## config.mk

```make
export PLATFORM = asap7
export DESIGN_NAME = ps2_key_ctrl
export DESIGN_NICKNAME = d
export VERILOG_FILES = /design/src/rtl/ps2_key_ctrl_pkg.sv /design/src/rtl/ps2_key_ctrl_line_filter.sv /design/src/rtl/ps2_key_ctrl.sv
export SDC_FILE = /design/constraint.sdc
export NUM_CORES = 1
export LEC_CHECK = 0
export BUFFER_PORTS_ARGS = -buffer_cell BUFx4_ASAP7_75t_R
export CORE_ASPECT_RATIO = 1.5
export CORE_UTILIZATION = 40
export CORNER = TC
export CTS_CLUSTER_DIAMETER = 40
export CTS_CLUSTER_SIZE = 30
export DETAILED_ROUTE_END_ITERATION = 16
export HOLD_SLACK_MARGIN = 8.0
export PLACE_DENSITY = 0.61
export SYNTH_ARGS = -nofsm -noshare
export SYNTH_HDL_FRONTEND = slang
export SYNTH_SLANG_ARGS = --single-unit
export TNS_END_PERCENT = 10
```

## constraint.sdc

```tcl
# times in ps, capacitances in fF
create_clock -name CLK -period 560 [get_ports CLK]
set_input_delay 56 -clock CLK [delete_from_list [all_inputs] [get_ports CLK]]
set_output_delay 56 -clock CLK [all_outputs]
set_load 10 [all_outputs]
```

## src/rtl/ps2_key_ctrl_pkg.sv

```systemverilog
`default_nettype none
// ============================================================================
// Module : ps2_key_ctrl_pkg
// Brief  : Shared frame states, direction encoding and scan-code key map.
// Rev    : 1.0
// ============================================================================
package ps2_key_ctrl_pkg;

    typedef enum logic [1:0] {
        ST_IDLE   = 2'd0,
        ST_DATA   = 2'd1,
        ST_PARITY = 2'd2,
        ST_STOP   = 2'd3
    } frame_state_t;

    localparam logic [1:0] c_DIR_UP    = 2'd0;
    localparam logic [1:0] c_DIR_DOWN  = 2'd1;
    localparam logic [1:0] c_DIR_LEFT  = 2'd2;
    localparam logic [1:0] c_DIR_RIGHT = 2'd3;

    localparam logic [7:0] c_CODE_EXT   = 8'hE0;
    localparam logic [7:0] c_CODE_BREAK = 8'hF0;

    localparam logic [7:0] c_KEY_W     = 8'h1D;
    localparam logic [7:0] c_KEY_S     = 8'h1B;
    localparam logic [7:0] c_KEY_A     = 8'h1C;
    localparam logic [7:0] c_KEY_D     = 8'h23;
    localparam logic [7:0] c_KEY_UP    = 8'h75;
    localparam logic [7:0] c_KEY_DOWN  = 8'h72;
    localparam logic [7:0] c_KEY_LEFT  = 8'h6B;
    localparam logic [7:0] c_KEY_RIGHT = 8'h74;

    typedef struct packed {
        logic       hit;
        logic [1:0] dir;
    } key_map_t;

    // WASD live in the plain code space, arrows only behind an E0 prefix.
    function automatic key_map_t map_key(input logic [7:0] code, input logic ext);
        key_map_t m;
        m.hit = 1'b1;
        m.dir = c_DIR_UP;
        if (!ext) begin
            case (code)
                c_KEY_W: m.dir = c_DIR_UP;
                c_KEY_S: m.dir = c_DIR_DOWN;
                c_KEY_A: m.dir = c_DIR_LEFT;
                c_KEY_D: m.dir = c_DIR_RIGHT;
                default: m.hit = 1'b0;
            endcase
        end else begin
            case (code)
                c_KEY_UP:    m.dir = c_DIR_UP;
                c_KEY_DOWN:  m.dir = c_DIR_DOWN;
                c_KEY_LEFT:  m.dir = c_DIR_LEFT;
                c_KEY_RIGHT: m.dir = c_DIR_RIGHT;
                default:     m.hit = 1'b0;
            endcase
        end
        return m;
    endfunction

endpackage
`default_nettype wire

```

## src/rtl/ps2_key_ctrl_line_filter.sv

```systemverilog
`default_nettype none
// ============================================================================
// Module : ps2_line_filter
// Brief  : Two-flop synchronisers, PS2 clock glitch filter and falling-edge strobe.
// Rev    : 1.0
// ============================================================================
module ps2_line_filter
    import ps2_key_ctrl_pkg::*;
#(
    parameter int FILTER_LEN = 8
) (
    input  logic CLK,
    input  logic RST,
    input  logic i_ps2_clk,
    input  logic i_ps2_data,
    output logic o_data,
    output logic o_strobe
);

    localparam int             CW          = (FILTER_LEN > 1) ? $clog2(FILTER_LEN) : 1;
    localparam logic [CW-1:0]  c_CNT_LAST  = CW'(FILTER_LEN - 1);

    logic [1:0]    r_clk_sync;
    logic [1:0]    r_data_sync;
    logic          r_filt;
    logic [CW-1:0] r_cnt;
    logic          r_strobe;

    always_ff @(posedge CLK) begin
        if (RST) begin
            r_clk_sync  <= 2'b11;
            r_data_sync <= 2'b11;
            r_filt      <= 1'b1;
            r_cnt       <= '0;
            r_strobe    <= 1'b0;
        end else begin
            r_clk_sync  <= {r_clk_sync[0], i_ps2_clk};
            r_data_sync <= {r_data_sync[0], i_ps2_data};
            r_strobe    <= 1'b0;
            // The filtered level only flips after FILTER_LEN consecutive disagreeing samples.
            if (r_clk_sync[1] == r_filt) begin
                r_cnt <= '0;
            end else if (r_cnt == c_CNT_LAST) begin
                r_filt   <= r_clk_sync[1];
                r_cnt    <= '0;
                r_strobe <= r_filt;
            end else begin
                r_cnt <= r_cnt + 1'b1;
            end
        end
    end

    assign o_data   = r_data_sync[1];
    assign o_strobe = r_strobe;

endmodule
`default_nettype wire

```

## src/rtl/ps2_key_ctrl.sv

```systemverilog
`default_nettype none
// ============================================================================
// Module : ps2_key_ctrl
// Brief  : PS/2 keyboard frame receiver with scan-code decode and move requests.
// Rev    : 1.0
// ============================================================================
module ps2_key_ctrl
    import ps2_key_ctrl_pkg::*;
#(
    parameter int FILTER_LEN  = 8,
    parameter int TIMEOUT_CYC = 10000
) (
    input  logic       CLK,
    input  logic       RST,
    input  logic       PS2_CLK,
    input  logic       PS2_DATA,
    input  logic       MOVE_ACK,
    output logic       CODE_VALID,
    output logic [7:0] KEY_CODE,
    output logic       KEY_BREAK,
    output logic       KEY_EXT,
    output logic       MOVE_VALID,
    output logic [1:0] MOVE_DIR,
    output logic [3:0] HELD,
    output logic       FRAME_ERR
);

    localparam int            TW        = (TIMEOUT_CYC > 1) ? $clog2(TIMEOUT_CYC) : 1;
    localparam logic [TW-1:0] c_TO_LAST = TW'(TIMEOUT_CYC - 1);

    logic          w_strobe;
    logic          w_data;
    frame_state_t  r_state;
    frame_state_t  w_next;
    logic [7:0]    r_shift;
    logic [2:0]    r_bitcnt;
    logic          r_par;
    logic [TW-1:0] r_tocnt;
    logic          r_ext;
    logic          r_brk;
    logic          w_good;
    logic          w_bad;
    logic          w_timeout;
    logic          w_par_ok;
    key_map_t      w_byte_map;
    key_map_t      w_cv_map;
    logic          w_new_move;

    ps2_line_filter #(
        .FILTER_LEN (FILTER_LEN)
    ) u_line_filter (
        .CLK        (CLK),
        .RST        (RST),
        .i_ps2_clk  (PS2_CLK),
        .i_ps2_data (PS2_DATA),
        .o_data     (w_data),
        .o_strobe   (w_strobe)
    );

    always_ff @(posedge CLK) begin
        if (RST) r_state <= ST_IDLE;
        else     r_state <= w_next;
    end

    always_comb begin
        w_next    = r_state;
        w_good    = 1'b0;
        w_bad     = 1'b0;
        w_par_ok  = ^{r_shift, r_par};
        w_timeout = (r_state != ST_IDLE) && !w_strobe && (r_tocnt == c_TO_LAST);
        if (w_strobe) begin
            case (r_state)
                ST_IDLE:   if (!w_data) w_next = ST_DATA;
                ST_DATA:   if (r_bitcnt == 3'd7) w_next = ST_PARITY;
                ST_PARITY: w_next = ST_STOP;
                ST_STOP: begin
                    w_next = ST_IDLE;
                    if (w_data && w_par_ok) w_good = 1'b1;
                    else                    w_bad  = 1'b1;
                end
                default:   w_next = ST_IDLE;
            endcase
        end
        if (w_timeout) w_next = ST_IDLE;
        w_byte_map = map_key(r_shift, r_ext);
        w_cv_map   = map_key(KEY_CODE, KEY_EXT);
        // Moves are derived from the published code, so they land one cycle after CODE_VALID.
        w_new_move = CODE_VALID && w_cv_map.hit && !KEY_BREAK;
    end

    always_ff @(posedge CLK) begin
        if (RST) begin
            r_shift    <= '0;
            r_bitcnt   <= '0;
            r_par      <= 1'b0;
            r_tocnt    <= '0;
            r_ext      <= 1'b0;
            r_brk      <= 1'b0;
            CODE_VALID <= 1'b0;
            KEY_CODE   <= '0;
            KEY_BREAK  <= 1'b0;
            KEY_EXT    <= 1'b0;
            MOVE_VALID <= 1'b0;
            MOVE_DIR   <= '0;
            HELD       <= '0;
            FRAME_ERR  <= 1'b0;
        end else begin
            CODE_VALID <= 1'b0;
            FRAME_ERR  <= w_bad | w_timeout;

            if (r_state == ST_IDLE || w_strobe) r_tocnt <= '0;
            else                                r_tocnt <= r_tocnt + 1'b1;

            if (w_strobe) begin
                case (r_state)
                    ST_IDLE:   r_bitcnt <= '0;
                    ST_DATA: begin
                        r_shift  <= {w_data, r_shift[7:1]};
                        r_bitcnt <= r_bitcnt + 1'b1;
                    end
                    ST_PARITY: r_par <= w_data;
                    default:   ;
                endcase
            end

            if (w_bad || w_timeout) begin
                r_ext <= 1'b0;
                r_brk <= 1'b0;
            end else if (w_good) begin
                if (r_shift == c_CODE_EXT) begin
                    r_ext <= 1'b1;
                end else if (r_shift == c_CODE_BREAK) begin
                    r_brk <= 1'b1;
                end else begin
                    CODE_VALID <= 1'b1;
                    KEY_CODE   <= r_shift;
                    KEY_BREAK  <= r_brk;
                    KEY_EXT    <= r_ext;
                    r_ext      <= 1'b0;
                    r_brk      <= 1'b0;
                    if (w_byte_map.hit) HELD[w_byte_map.dir] <= ~r_brk;
                end
            end

            // A fresh move outranks an ack landing in the same cycle.
            if (w_new_move) begin
                MOVE_VALID <= 1'b1;
                MOVE_DIR   <= w_cv_map.dir;
            end else if (MOVE_VALID && MOVE_ACK) begin
                MOVE_VALID <= 1'b0;
            end
        end
    end

endmodule
`default_nettype wire
```

Word-level counts from Yosys, hierarchy flattened
Index checks and enable logic that the tools add are counted.
Word-level totals
  flip-flop bits (word level): 58
  input port bits: 5
Cells by class
  add/subtract/negate cells: 3
  order comparisons: 2
  equal/unequal tests: 28
  multiplexer cells: 29
  bitwise gates (word level): 8
  reductions and logical operators: 35
Operator list (count)
  equality test 8 x 7 -> 1 bit (second input constant): 8
  equality test 8 x 5 -> 1 bit (second input constant): 6
  case mux 2 bit (3 select lines): 4
  OR reduction 4 bit: 5
  two-way mux 1 bit: 17
  equality test 8 x 6 -> 1 bit (second input constant): 2
  equality test 8 bit (second input constant): 2
  adder 14 x 1 -> 14 bit (second input constant): 1
  equality test 14 bit (second input constant): 1
  AND reduction 2 bit: 6
  XOR reduction 9 bit: 1
  case mux 2 bit (4 select lines): 1
  logical AND 1 bit: 7
  inverter 1 bit: 7
  adder 3 x 1 -> 3 bit (second input constant): 2
  equality test 3 bit (second input constant): 2
  two-way mux 3 bit: 2
  != test 2 bit (second input constant): 3
  case mux 3 bit (2 select lines): 1
  nonzero test 2 bit: 3
  OR reduction 2 bit: 3
  OR reduction 3 bit: 2
  AND reduction 5 bit: 1
  bitwise mux 4 bit: 1
  other kinds (13): 17

Longest topological paths before layout
Gate-level depths: netlist of the first run.
  depth in word-level cells: 9
  mapped depth: 9

Hierarchy
Synthesis of the first run repeated with hierarchy kept, for this count alone.
Second synthesis, totals
  cells, all modules: 352
  area total of the unflattened synthesis: 45.388 um2
By module, submodules not included
  ps2_key_ctrl: instances 1, cells an instance 323, area an instance 40.984 um2
  ps2_line_filter: instances 1, cells an instance 29, area an instance 4.403 um2

Worst setup path after synthesis of the first run
Ideal clock, no wire load.
  path type: flip-flop to flip-flop
  start: register r_tocnt[0]
  end: register r_tocnt[13]
  library setup time: 17.3 ps
  arrival: 294.7 ps
  required time: 542.7 ps
  path slack: 248.0 ps
  cell stages (with the launch flop): 7
  buffers on the path: 0
  clock period less this slack: 312.0 ps
  path through: DFFHQNx1 > OR5x1 > OR4x1 > OR4x1 > OR3x1 > XNOR2x1 > AND2x2
On the way
  cells in the longest elaborated chain, start to end: 1
Ends and longest elaborated chain
  from (decl): line ps2_key_ctrl.sv:38  | logic [TW-1:0] r_tocnt;
  from (signal assigned): line ps2_key_ctrl.sv:112  | else r_tocnt <= r_tocnt + 1'b1;
  adder 14 x 1 -> 14 bit: line ps2_key_ctrl.sv:112
Every way passes these cells.
A chain may end at the register's enable or synchronous reset.

Worst setup path after layout of the first run
  start: register r_shift[7]
  end: register r_ext
On the way
  cells in the longest elaborated chain, start to end: 7
  elaborated cells on any way between the ends: 15
  those cells by class: eq/ne (3); mux (7); reduce/logical (5)
Ends and longest elaborated chain
  from (decl): line ps2_key_ctrl.sv:35  | logic [7:0] r_shift;
  from (signal assigned): line ps2_key_ctrl.sv:118  | r_shift <= {w_data, r_shift[7:1]};
  XOR reduction 9 bit: line ps2_key_ctrl.sv:69  | w_par_ok = ^{r_shift, r_par};
  logical AND 1 bit: line ps2_key_ctrl.sv:78  | if (w_data && w_par_ok) w_good = 1'b1;
  two-way mux 1 bit: line ps2_key_ctrl.sv:78
  two-way mux 1 bit: line ps2_key_ctrl.sv:72  | case (r_state)
  two-way mux 1 bit: line ps2_key_ctrl.sv:71  | if (w_strobe) begin
  logical OR 1 bit: line ps2_key_ctrl.sv:126  | if (w_bad || w_timeout) begin
  OR reduction 2 bit (no source line)
  to (signal assigned): line ps2_key_ctrl.sv:127  | r_ext <= 1'b0;
  to (signal assigned): line ps2_key_ctrl.sv:131  | r_ext <= 1'b1;
  to (signal assigned): line ps2_key_ctrl.sv:139  | r_ext <= 1'b0;
  to (decl): line ps2_key_ctrl.sv:39  | logic r_ext;
Several ways; a longest one is shown, not always the timed one.

==> results.py, run 1 <==
metrics = {
    "floorplanning": {
        "io_pins": 24,
        "core_um2": 105,
        "die_width_um": 10.5,
        "dieArea_um2": 154,
        "start_util_pct": 41.0,
        "die_height_um": 14.7,
        "rows": 46,
    },
    "detailed_routing": {
        "m2_length_um": 263,
        "vias": 2749,
        "drtIter0Drc": 62,
        "ant_nets": 0,
        "dr.pass1.iters": 4,
        "drc": 0,
        "route.m4.wl_um": 32,
        "dr_wl_m3_um": 426,
        "wl_per_cell_um": 1.70,
        "vias_per_cell": 6.32,
        "routed_wl_um": 740,
    },
    "final_layout": {
        "regArea_um2": 16.9,
        "diodes": 0,
        "syn2layout_area_growth_pct": 11.3,
        "nFillCells": 550,
        "instances_no_fill": 435,
        "nets": 347,
        "drive_above_1_share_pct": 27.4,
        "multi_input_area_um2": 22.7,
        "fin_area_um2": 47.8,
        "final_util_pct": 45.7,
    },
    "logic_synthesis": {
        "synth_top_area_share_pct": 39.4,
        "ys_ff_latch": 58,
        "ys_types": 30,
        "avgSynthCellArea_um2": 0.131,
        "synth_area_um2": 42.9,
        "synthCells": 327,
        "syn_nets": 332,
        "ys.warnings.count": 1,
        "yosys-top-cells-area": "DFFHQNx1 (39%), NAND2x1 (6.1%), AND3x1 (4.5%)",
        "yosysSeqAreaShare_pct": 39.4,
        "yosys.area.top_type": "DFFHQNx1",
    },
    "sta": {
        "skew_ps": 3.35,
        "slew_headroom_pct": 57.6,
        "setup_viol": 0,
        "worst_slew_pin_slew_ps": 136,
        "setup_tns_ps": 0,
        "fmax_mhz": 2880,
        "maxSlewViolCount": 0,
        "fin_hold_ws_ps": 25.2,
        "rsz0062_at_grt": "false",
        "hold_viol": 0,
        "period_minus_slack_ps": 347,
        "min_period_over_period_pct": 62.0,
    },
    "setup_path": {
        "startpoint_type": "flip-flop",
        "path_max_fanout": 12,
        "crit_top_cell": "XNOR2x1",
        "slowest_stage": "DFFHQNx1",
        "end_kind": "flip-flop",
        "worstPathRequired_ps": 606,
        "critical_path_class": "flip-flop to flip-flop",
        "critPathMaxStageDelay_ps": 84,
        "path_cells": "XNOR2x2 > XNOR2x1 > XNOR2x1 > XOR2x2 > OR3x1 > AND4x1",
        "cp.arrival_ps": 394,
    },
    "min_path": {
        "worstHoldPathType": "primary input to flip-flop",
    },
    "clocking": {
        "cts_tree": "built",
        "cts_max_path_buffers": 2,
        "cts.clk_slew.worst_paths_ps": 19,
        "post-cts-setup-buffers": 0,
        "cts_sinks": 58,
        "ctsResizeCount": 0,
        "cts_buffers": 9,
        "cts_root_buf": "BUFx4",
        "insertion_delay_ps": 60,
        "hold_buffers": 0,
        "cts_htree_levels": 3,
    },
    "pwr": {
        "p_leak_uw": 0.0448,
        "power.density_nw_per_um2": 4330,
        "peakVddDrop_mv": 1.15,
    },
    "global_routing": {
        "grt_pass1_vias": 2660,
        "grt_pass1_wl_mm": 1.24,
        "grt_max_degree": 25,
        "overflow": 0,
        "grtUsageTotal_pct": 6.31,
    },
    "placement": {
        "place_hpwl_um": 579,
        "dp_cells": 423,
        "gp_congestion": 0.560,
        "dpl_cell_area_um2": 46.5,
        "portBuffers": 23,
    },
    "status": {
        "status": "finished, final reports clean",
    },
    "run": {
        "cap_violations": 0,
    },
}
path summary, 6_finish.rpt:
path | start | end | slack [ps] | depth (start not counted)
max | r_shift[7] | r_ext | 213 | 6
min reg2reg | u_line_filter.r_clk_sync[0] | u_line_filter.r_clk_sync[1] | 46 | 1
min | PS2_DATA | u_line_filter.r_data_sync[0] | 25 | 2
max reg2reg | r_shift[7] | r_ext | 213 | 6
synthesized netlist by cell type:
cell type / count
OA21x2: 10
OR3x1: 15
OA211x2: 12
AND4x1: 15
AND5x1: 6
XOR2x2: 5
INVx1: 42
AO31x2: 2
OAI22x1: 2
NAND2x1: 30
NOR2x1: 9
OR2x2: 11
AO21x1: 9
AND2x2: 10
OR4x1: 10
OA221x2: 1
AND3x1: 22
OA22x2: 1
XNOR2x2: 6
AO221x1: 2
XNOR2x1: 3
DFFHQNx1: 58
OR5x1: 5
BUFx2: 13
BUFx3: 6
INVx2: 1
AOI21x1: 5
OAI21x1: 2
AOI211x1: 9
AOI221x1: 5
per-layer routing:
metal  track usage, %  part of all wire [%]
M3               14.8                    58
M6                  0                     0
M4               2.08                   4.3
M7                  0                     0
M5               2.06                   2.3
M2               11.4                    36
placed cells by master (no fill, tap or decap), drive strengths merged, types with 6 or more instances in the layout:
master   n
AND2    10
AND3    22
AND4    15
AND5     6
AO21     9
AOI211   9
BUF     35
DFFHQN  58
INV     43
NAND2   30
NOR2     9
OA21    10
OA211   12
OR2     11
OR3     15
OR4     10
XNOR2    9
per-stage QoR:
| step | total power, µW | worst slack [ps] |
|---|---|---|
| after floorplan | 131 | 248 |
| after global placement | 131 | 217 |
| after detailed placement | 131 | 211 |
| after CTS | 209 | 214 |
| after global routing | 213 | 205 |
| final | 207 | 213 |
flip-flops by register name, summed over array words and instances, names as in the netlist, 2 cells and up:
name / cells
r_tocnt: 14
u_line_filter.r_cnt: 3
u_line_filter.r_data_sync: 2
r_shift: 8
u_line_filter.r_clk_sync: 2
KEY_CODE: 8
r_bitcnt: 3
HELD: 4
r_state: 2
MOVE_DIR: 2
cell families (layout without fill, tap and decap cells):
family | after synthesis | count (layout) | share of synthesized area, %
simple gates | 133 | 133 | 28.7
compound gates | 60 | 60 | 18.7
flops | 58 | 58 | 39.4
xor+xnor | 14 | 14 | 5.33
buf+inv | 62 | 78 | 7.84
power breakdown:
group / switching (µW) / internal, µW / total, µW
combinational: 2.26 / 1.35 / 3.64
clock: 39.0 / 41.2 / 80.2
sequential: 0.339 / 123 / 123
total: 41.6 / 165 / 207
critical path, delay by kind of cell, from the launching register on:
| family | cells | cell delay, ps |
|---|---|---|
| flip-flops | 1 | 84 |
| AND/OR/NAND/NOR | 2 | 108 |
| XOR/XNOR | 4 | 139 |
final cells by class:
cell class,instances,share of cell area [%]
Clock buffer,12,2.74
Inverter,43,3.96
Multi-Input combinational cell,207,47.4
Sequential cell,58,35.4
Tap cell,92,5.61
Timing Repair Buffer,23,4.91
No activity file was read; power rests on OpenSTA's default activity.
==> inputs of run 2 (changes only) <==
--- a/config.mk
+++ b/config.mk
@@ -13,7 +13,7 @@
 export CTS_CLUSTER_SIZE = 30
 export DETAILED_ROUTE_END_ITERATION = 16
 export HOLD_SLACK_MARGIN = 8.0
-export PLACE_DENSITY = 0.61
+export PLACE_DENSITY = 0.63
 export SYNTH_ARGS = -nofsm -noshare
 export SYNTH_HDL_FRONTEND = slang
 export SYNTH_SLANG_ARGS = --single-unit
==> constraint.sdc (replaced) <==
# times in ps, capacitances in fF
create_clock -name CLK -period 295 [get_ports CLK]
set_input_delay 29.5 -clock CLK [delete_from_list [all_inputs] [get_ports CLK]]
set_output_delay 29.5 -clock CLK [all_outputs]
set_load 10 [all_outputs]
==> results.py, run 2 (synthesized netlist as in run 1, its figures left out) <==
metrics = {
    "status": {
        "status": "finished, final reports clean",
    },
    "final_layout": {
        "diodes": 0,
        "syn2layout_area_growth_pct": 19.7,
        "reg_top3": "r_tocnt: 14 flops, KEY_CODE: 8 flops, r_shift: 8 flops",
        "final_cell_mix": "DFFHQNx1 (58), INVx1 (42), BUFx4 (32), NAND2x1 (30), BUFx3 (27)",
        "instances_no_fill": 473,
        "regArea_um2": 16.9,
        "nets": 381,
        "top_register": "r_tocnt",
        "drive_above_1_share_pct": 34.9,
        "final_util_pct": 49.1,
        "final_common_cell": "DFFHQNx1",
        "multi_input_area_um2": 22.7,
        "largest_reg_flops": 14,
        "nFillCells": 548,
    },
    "min_path": {
        "min_to": "u_line_filter.r_clk_sync[0]",
        "hold_depth": 3,
        "worstHoldPathType": "primary input to flip-flop",
        "hp-start": "PS2_CLK",
    },
    "setup_path": {
        "r2r_slack_ps": 6,
        "path_max_fanout": 6,
        "end_kind": "flip-flop",
        "worstPathRequired_ps": 341,
        "rr_endpoint": "HELD[1]",
        "reg2reg_from": "r_shift[6]",
        "critPathMaxStageDelay_ps": 58,
        "cp.arrival_ps": 335,
        "critical_path_class": "flip-flop to flip-flop",
        "r2r_cells": 7,
        "slowest_stage": "DFFHQNx1",
        "path_cells": "BUFx3 > INVx1 > AND5x1 > AND3x2 > OAI22x1 > OR5x1 > AOI221x1",
        "startpoint_type": "flip-flop",
    },
    "floorplanning": {
        "rows": 46,
        "io_pins": 24,
        "die_width_um": 10.5,
        "dieArea_um2": 154,
        "core_um2": 105,
        "start_util_pct": 41.0,
        "die_height_um": 14.7,
    },
    "sta": {
        "maxSlewViolCount": 0,
        "slew_headroom_pct": 70.2,
        "skew_ps": 4.19,
        "setup_tns_ps": 0,
        "worst_slew_pin_slew_ps": 95.4,
        "fmax_mhz": 3460,
        "setup_viol": 0,
        "hold_viol": 0,
        "period_minus_slack_ps": 289,
        "worst_slack_ps": 6.22,
        "min_period_over_period_pct": 97.9,
        "fin_hold_ws_ps": 14.5,
        "rsz0062_at_grt": "true",
    },
    "global_routing": {
        "grt_max_degree": 25,
        "grt_pass1_vias": 2862,
        "grtUsageTotal_pct": 6.22,
        "overflow": 0,
        "grt_pass1_wl_mm": 1.23,
    },
    "placement": {
        "place_ws_ps": -5.07,
        "place_hpwl_um": 567,
        "portBuffers": 23,
        "gp_congestion": 0.567,
        "dp_cells": 448,
    },
    "detailed_routing": {
        "drc": 0,
        "wl_per_cell_um": 1.55,
        "vias_per_cell": 6.15,
        "vias": 2907,
        "ant_nets": 0,
        "dr.pass1.iters": 3,
        "routed_wl_um": 732,
        "drtIter0Drc": 53,
    },
    "clocking": {
        "cts.clk_slew.worst_paths_ps": 20,
        "cts_tree": "built",
        "cts_htree_levels": 3,
        "cts_sinks": 58,
        "cts_buffers": 9,
        "cts_root_buf": "BUFx4",
        "cts_max_path_buffers": 2,
        "insertion_delay_ps": 62,
    },
    "pwr": {
        "p_leak_uw": 0.0525,
        "power.density_nw_per_um2": 8310,
        "peakVddDrop_mv": 2.09,
    },
    "run": {
        "cap_violations": 0,
    },
}
==> run 2: area by class of cell <==
| type | count | share of cell area (%) |
|---|---|---|
| clock inverters | 3 | 0.426 |
| repair buffers | 57 | 10.6 |
| clock buffers | 13 | 3.04 |
| flip-flops and latches | 58 | 32.9 |
| multi-input cells | 207 | 44.1 |
| well taps | 92 | 5.22 |
| inverters | 43 | 3.69 |
==> run 2: repair_timing <==
item | in CTS | in global routing
hold buffers | 4 | 0
gates resized for setup | 0 | 1
setup buffers | 1 | 4
setup endpoints to repair | 1 | 14
cloned | 0 | 0
hold endpoints to repair | 6 | 0
pin swaps | 0 | 2
==> run 2: through the flow <==
stage / total power (µW) / area (µm²)
2_1_floorplan: 248 / 42.9
3_3_place_gp: 250 / 48.9
3_5_place_dp: 250 / 48.9
4_1_cts: 430 / 51.0
5_1_grt: 437 / 51.4
6_report: 427 / 51.4
==> run 2: worst max-delay path by stage <==
stage | from | to | slack [ps] | depth (start not counted)
after floorplan | r_tocnt[0] | r_tocnt[13] | -17 | 6
after global routing | r_tocnt[3] | r_tocnt[13] | -1 | 6
after global placement | r_tocnt[0] | r_tocnt[13] | -2 | 6
after CTS | r_shift[6] | HELD[1] | 0.9 | 7
after detailed placement | r_tocnt[0] | r_tocnt[13] | -5 | 6
final | r_shift[6] | HELD[1] | 6 | 7
==> run 2: metal layers <==
metal | wire length, µm | vias to the layer above | track usage, %
M7 | 0 | - | 0
M6 | 0 | 0 | 0
M5 | 27 | 0 | 2.96
M4 | 29 | 28 | 1.66
M3 | 409 | 89 | 14.2
M2 | 267 | 1553 | 11.3
M1 | - | 1237 | -
==> run 2: critical path: cells and delay by family (launching register included) <==
kind	cells	cell delay [ps]
AND/OR/NAND/NOR	3	137
flip-flops	1	58
buffers and inverters	2	42
AO/OA/AOI/OAI	2	36
==> run 2: where the power goes <==
group,total (µW),internal [µW],switching [µW],leakage [µW]
Sequential,233,232,0.638,0.0127
Combinational,8.04,3.47,4.53,0.0376
Clock,186,99.1,86.8,0.00219
Total,427,335,92.0,0.0525
==> inputs of run 3 (changes only) <==
==> constraint.sdc (replaced) <==
# times in ps, capacitances in fF
create_clock -name CLK -period 295 [get_ports CLK]
set_input_delay 59 -clock CLK [delete_from_list [all_inputs] [get_ports CLK]]
set_output_delay 59 -clock CLK [all_outputs]
set_load 10 [all_outputs]
==> results.py, run 3 (synthesized netlist as in run 1, its figures left out) <==
metrics = {
    "run": {
        "cap_violations": 0,
    },
    "clocking": {
        "insertion_delay_ps": 62,
        "cts_sinks": 58,
        "cts_tree": "built",
        "cts_buffers": 9,
        "hold_buffers": 0,
        "cts_root_buf": "BUFx4",
        "cts.clk_slew.worst_paths_ps": 22,
        "cts_htree_levels": 3,
        "cts_max_path_buffers": 2,
    },
    "detailed_routing": {
        "vias_per_cell": 6.12,
        "drtIter0Drc": 59,
        "routed_wl_um": 731,
        "drc": 0,
        "m2_length_um": 269,
        "dr_wl_m3_um": 401,
        "ant_nets": 0,
        "wl_per_cell_um": 1.55,
        "dr.pass1.iters": 3,
        "route.m4.wl_um": 34,
        "vias": 2882,
    },
    "setup_path": {
        "crit_top_cell": "OR4x1",
        "startpoint_type": "flip-flop",
        "critPathMaxStageDelay_ps": 55,
        "crit_start": "r_tocnt[4]",
        "path_cells": "OR5x1 > OR4x1 > OR4x1 > OR3x1 > XNOR2x1 > AND2x2",
        "critical_path_class": "flip-flop to flip-flop",
        "worstPathRequired_ps": 352,
        "end_kind": "flip-flop",
        "r2r_slack_ps": 5,
        "r2r_cells": 6,
        "reg2reg_from": "r_tocnt[4]",
        "path_max_fanout": 4,
        "slowest_stage": "DFFHQNx1",
        "rr_endpoint": "r_tocnt[13]",
        "critical_path.endpoint": "r_tocnt[13]",
        "cp.arrival_ps": 347,
    },
    "sta": {
        "period_minus_slack_ps": 290,
        "fin_hold_ws_ps": 25.9,
        "fmax_mhz": 3450,
        "setup_tns_ps": 0,
        "setup_viol": 0,
        "slew_headroom_pct": 70.1,
        "worst_slew_pin_slew_ps": 95.5,
        "maxSlewViolCount": 0,
        "skew_ps": 4.52,
        "rsz0062_at_grt": "true",
        "hold_viol": 0,
        "min_period_over_period_pct": 98.1,
    },
    "status": {
        "status": "finished, final reports clean",
    },
    "final_layout": {
        "syn2layout_area_growth_pct": 20.1,
        "diodes": 0,
        "nFillCells": 522,
        "largest_reg_flops": 14,
        "final_cell_mix": "DFFHQNx1 (58), INVx1 (42), BUFx4 (32), NAND2x1 (30), BUFx3 (29)",
        "final_common_cell": "DFFHQNx1",
        "drive_above_1_share_pct": 34.6,
        "instances_no_fill": 471,
        "reg_top3": "r_tocnt: 14 flops, KEY_CODE: 8 flops, r_shift: 8 flops",
        "top_register": "r_tocnt",
        "nets": 379,
    },
    "pwr": {
        "power.density_nw_per_um2": 8670,
        "p_leak_uw": 0.0530,
        "peakVddDrop_mv": 1.90,
    },
    "floorplanning": {
        "dieArea_um2": 154,
        "rows": 46,
        "die_width_um": 10.5,
        "start_util_pct": 41.0,
        "core_um2": 105,
        "die_height_um": 14.7,
        "io_pins": 24,
    },
    "placement": {
        "place_hpwl_um": 561,
        "portBuffers": 23,
        "dp_cells": 447,
        "gp_congestion": 0.578,
    },
    "global_routing": {
        "overflow": 0,
        "grt_max_degree": 24,
        "grtUsageTotal_pct": 6.21,
        "m4_usage_pct": 2.21,
        "busiest_layer": "M3",
        "grt_pass1_wl_mm": 1.22,
        "m3_usage_pct": 14.2,
        "grt_pass1_vias": 2798,
        "use_m2_pct": 11.0,
    },
    "min_path": {
        "hold_depth": 2,
        "worstHoldPathType": "primary input to flip-flop",
    },
}
==> run 3: cell types whose count changed in the layout (fill, tap and decap cells not counted), sizes merged <==
cell	delta
INV	-1
BUF	-1
==> run 3: metrics by stage <==
step / instance area (µm²) / power (µW) / setup slack, ps / utilization [%]
after floorplan: 42.9 / 248 / -17.0 / -
after global placement: 48.8 / 250 / -1.84 / 46.6
after detailed placement: 48.8 / 250 / -4.39 / 46.6
after CTS: 50.9 / 449 / 1.88 / 48.6
after global routing: 51.6 / 458 / -1.48 / 49.3
final: 51.6 / 447 / 5.50 / 49.3
==> run 3: how the worst min path moves through the flow <==
| stage | from | slack, ps | end |
|---|---|---|---|
| after floorplan | u_line_filter.r_clk_sync[0] | 46 | u_line_filter.r_clk_sync[1] |
| after global placement | u_line_filter.r_clk_sync[0] | 46 | u_line_filter.r_clk_sync[1] |
| after detailed placement | u_line_filter.r_clk_sync[0] | 46 | u_line_filter.r_clk_sync[1] |
| after CTS | PS2_DATA | 24 | u_line_filter.r_data_sync[0] |
| after global routing | PS2_DATA | 22 | u_line_filter.r_data_sync[0] |
| final | PS2_DATA | 26 | u_line_filter.r_data_sync[0] |
==> run 3: metal layers <==
| metal | part of all wire, % | vias to the layer above |
|---|---|---|
| M1 | - | 1233 |
| M2 | 37 | 1535 |
| M3 | 55 | 89 |
| M4 | 4.7 | 25 |
| M5 | 3.6 | 0 |
| M6 | 0 | 0 |
| M7 | 0 | - |
==> run 3: power by group <==
group | internal [µW] | switching (µW) | leakage [µW] | total [µW]
combinational | 3.04 | 4.36 | 0.0378 | 7.44
clock | 120 | 87.3 | 0.00259 | 207
sequential | 232 | 0.673 | 0.0127 | 233
total | 355 | 92.3 | 0.0530 | 447
==> run 3: layout make-up <==
cell class	count	area, µm²	share of cell area (%)
Tap cell	92	2.68	5.20
Clock inverter	2	0.146	0.283
Clock buffer	14	1.85	3.59
Multi-Input combinational cell	207	22.8	44.1
Timing Repair Buffer	55	5.32	10.3
Sequential cell	58	16.9	32.8
Inverter	43	1.90	3.67
==> run 3: what timing repair did <==
item                                    in CTS  in global routing
pin swaps                                    0                  8
endpoints found under the setup margin       1                 12
setup buffers                                1                  7
resized for setup                            0                  2
==> run 3: worst max-delay path, delay by kind of cell (launching register included) <==
family | cells | cell delay [ps]
AND/OR/NAND/NOR | 5 | 205
flip-flops | 1 | 55
XOR/XNOR | 1 | 23
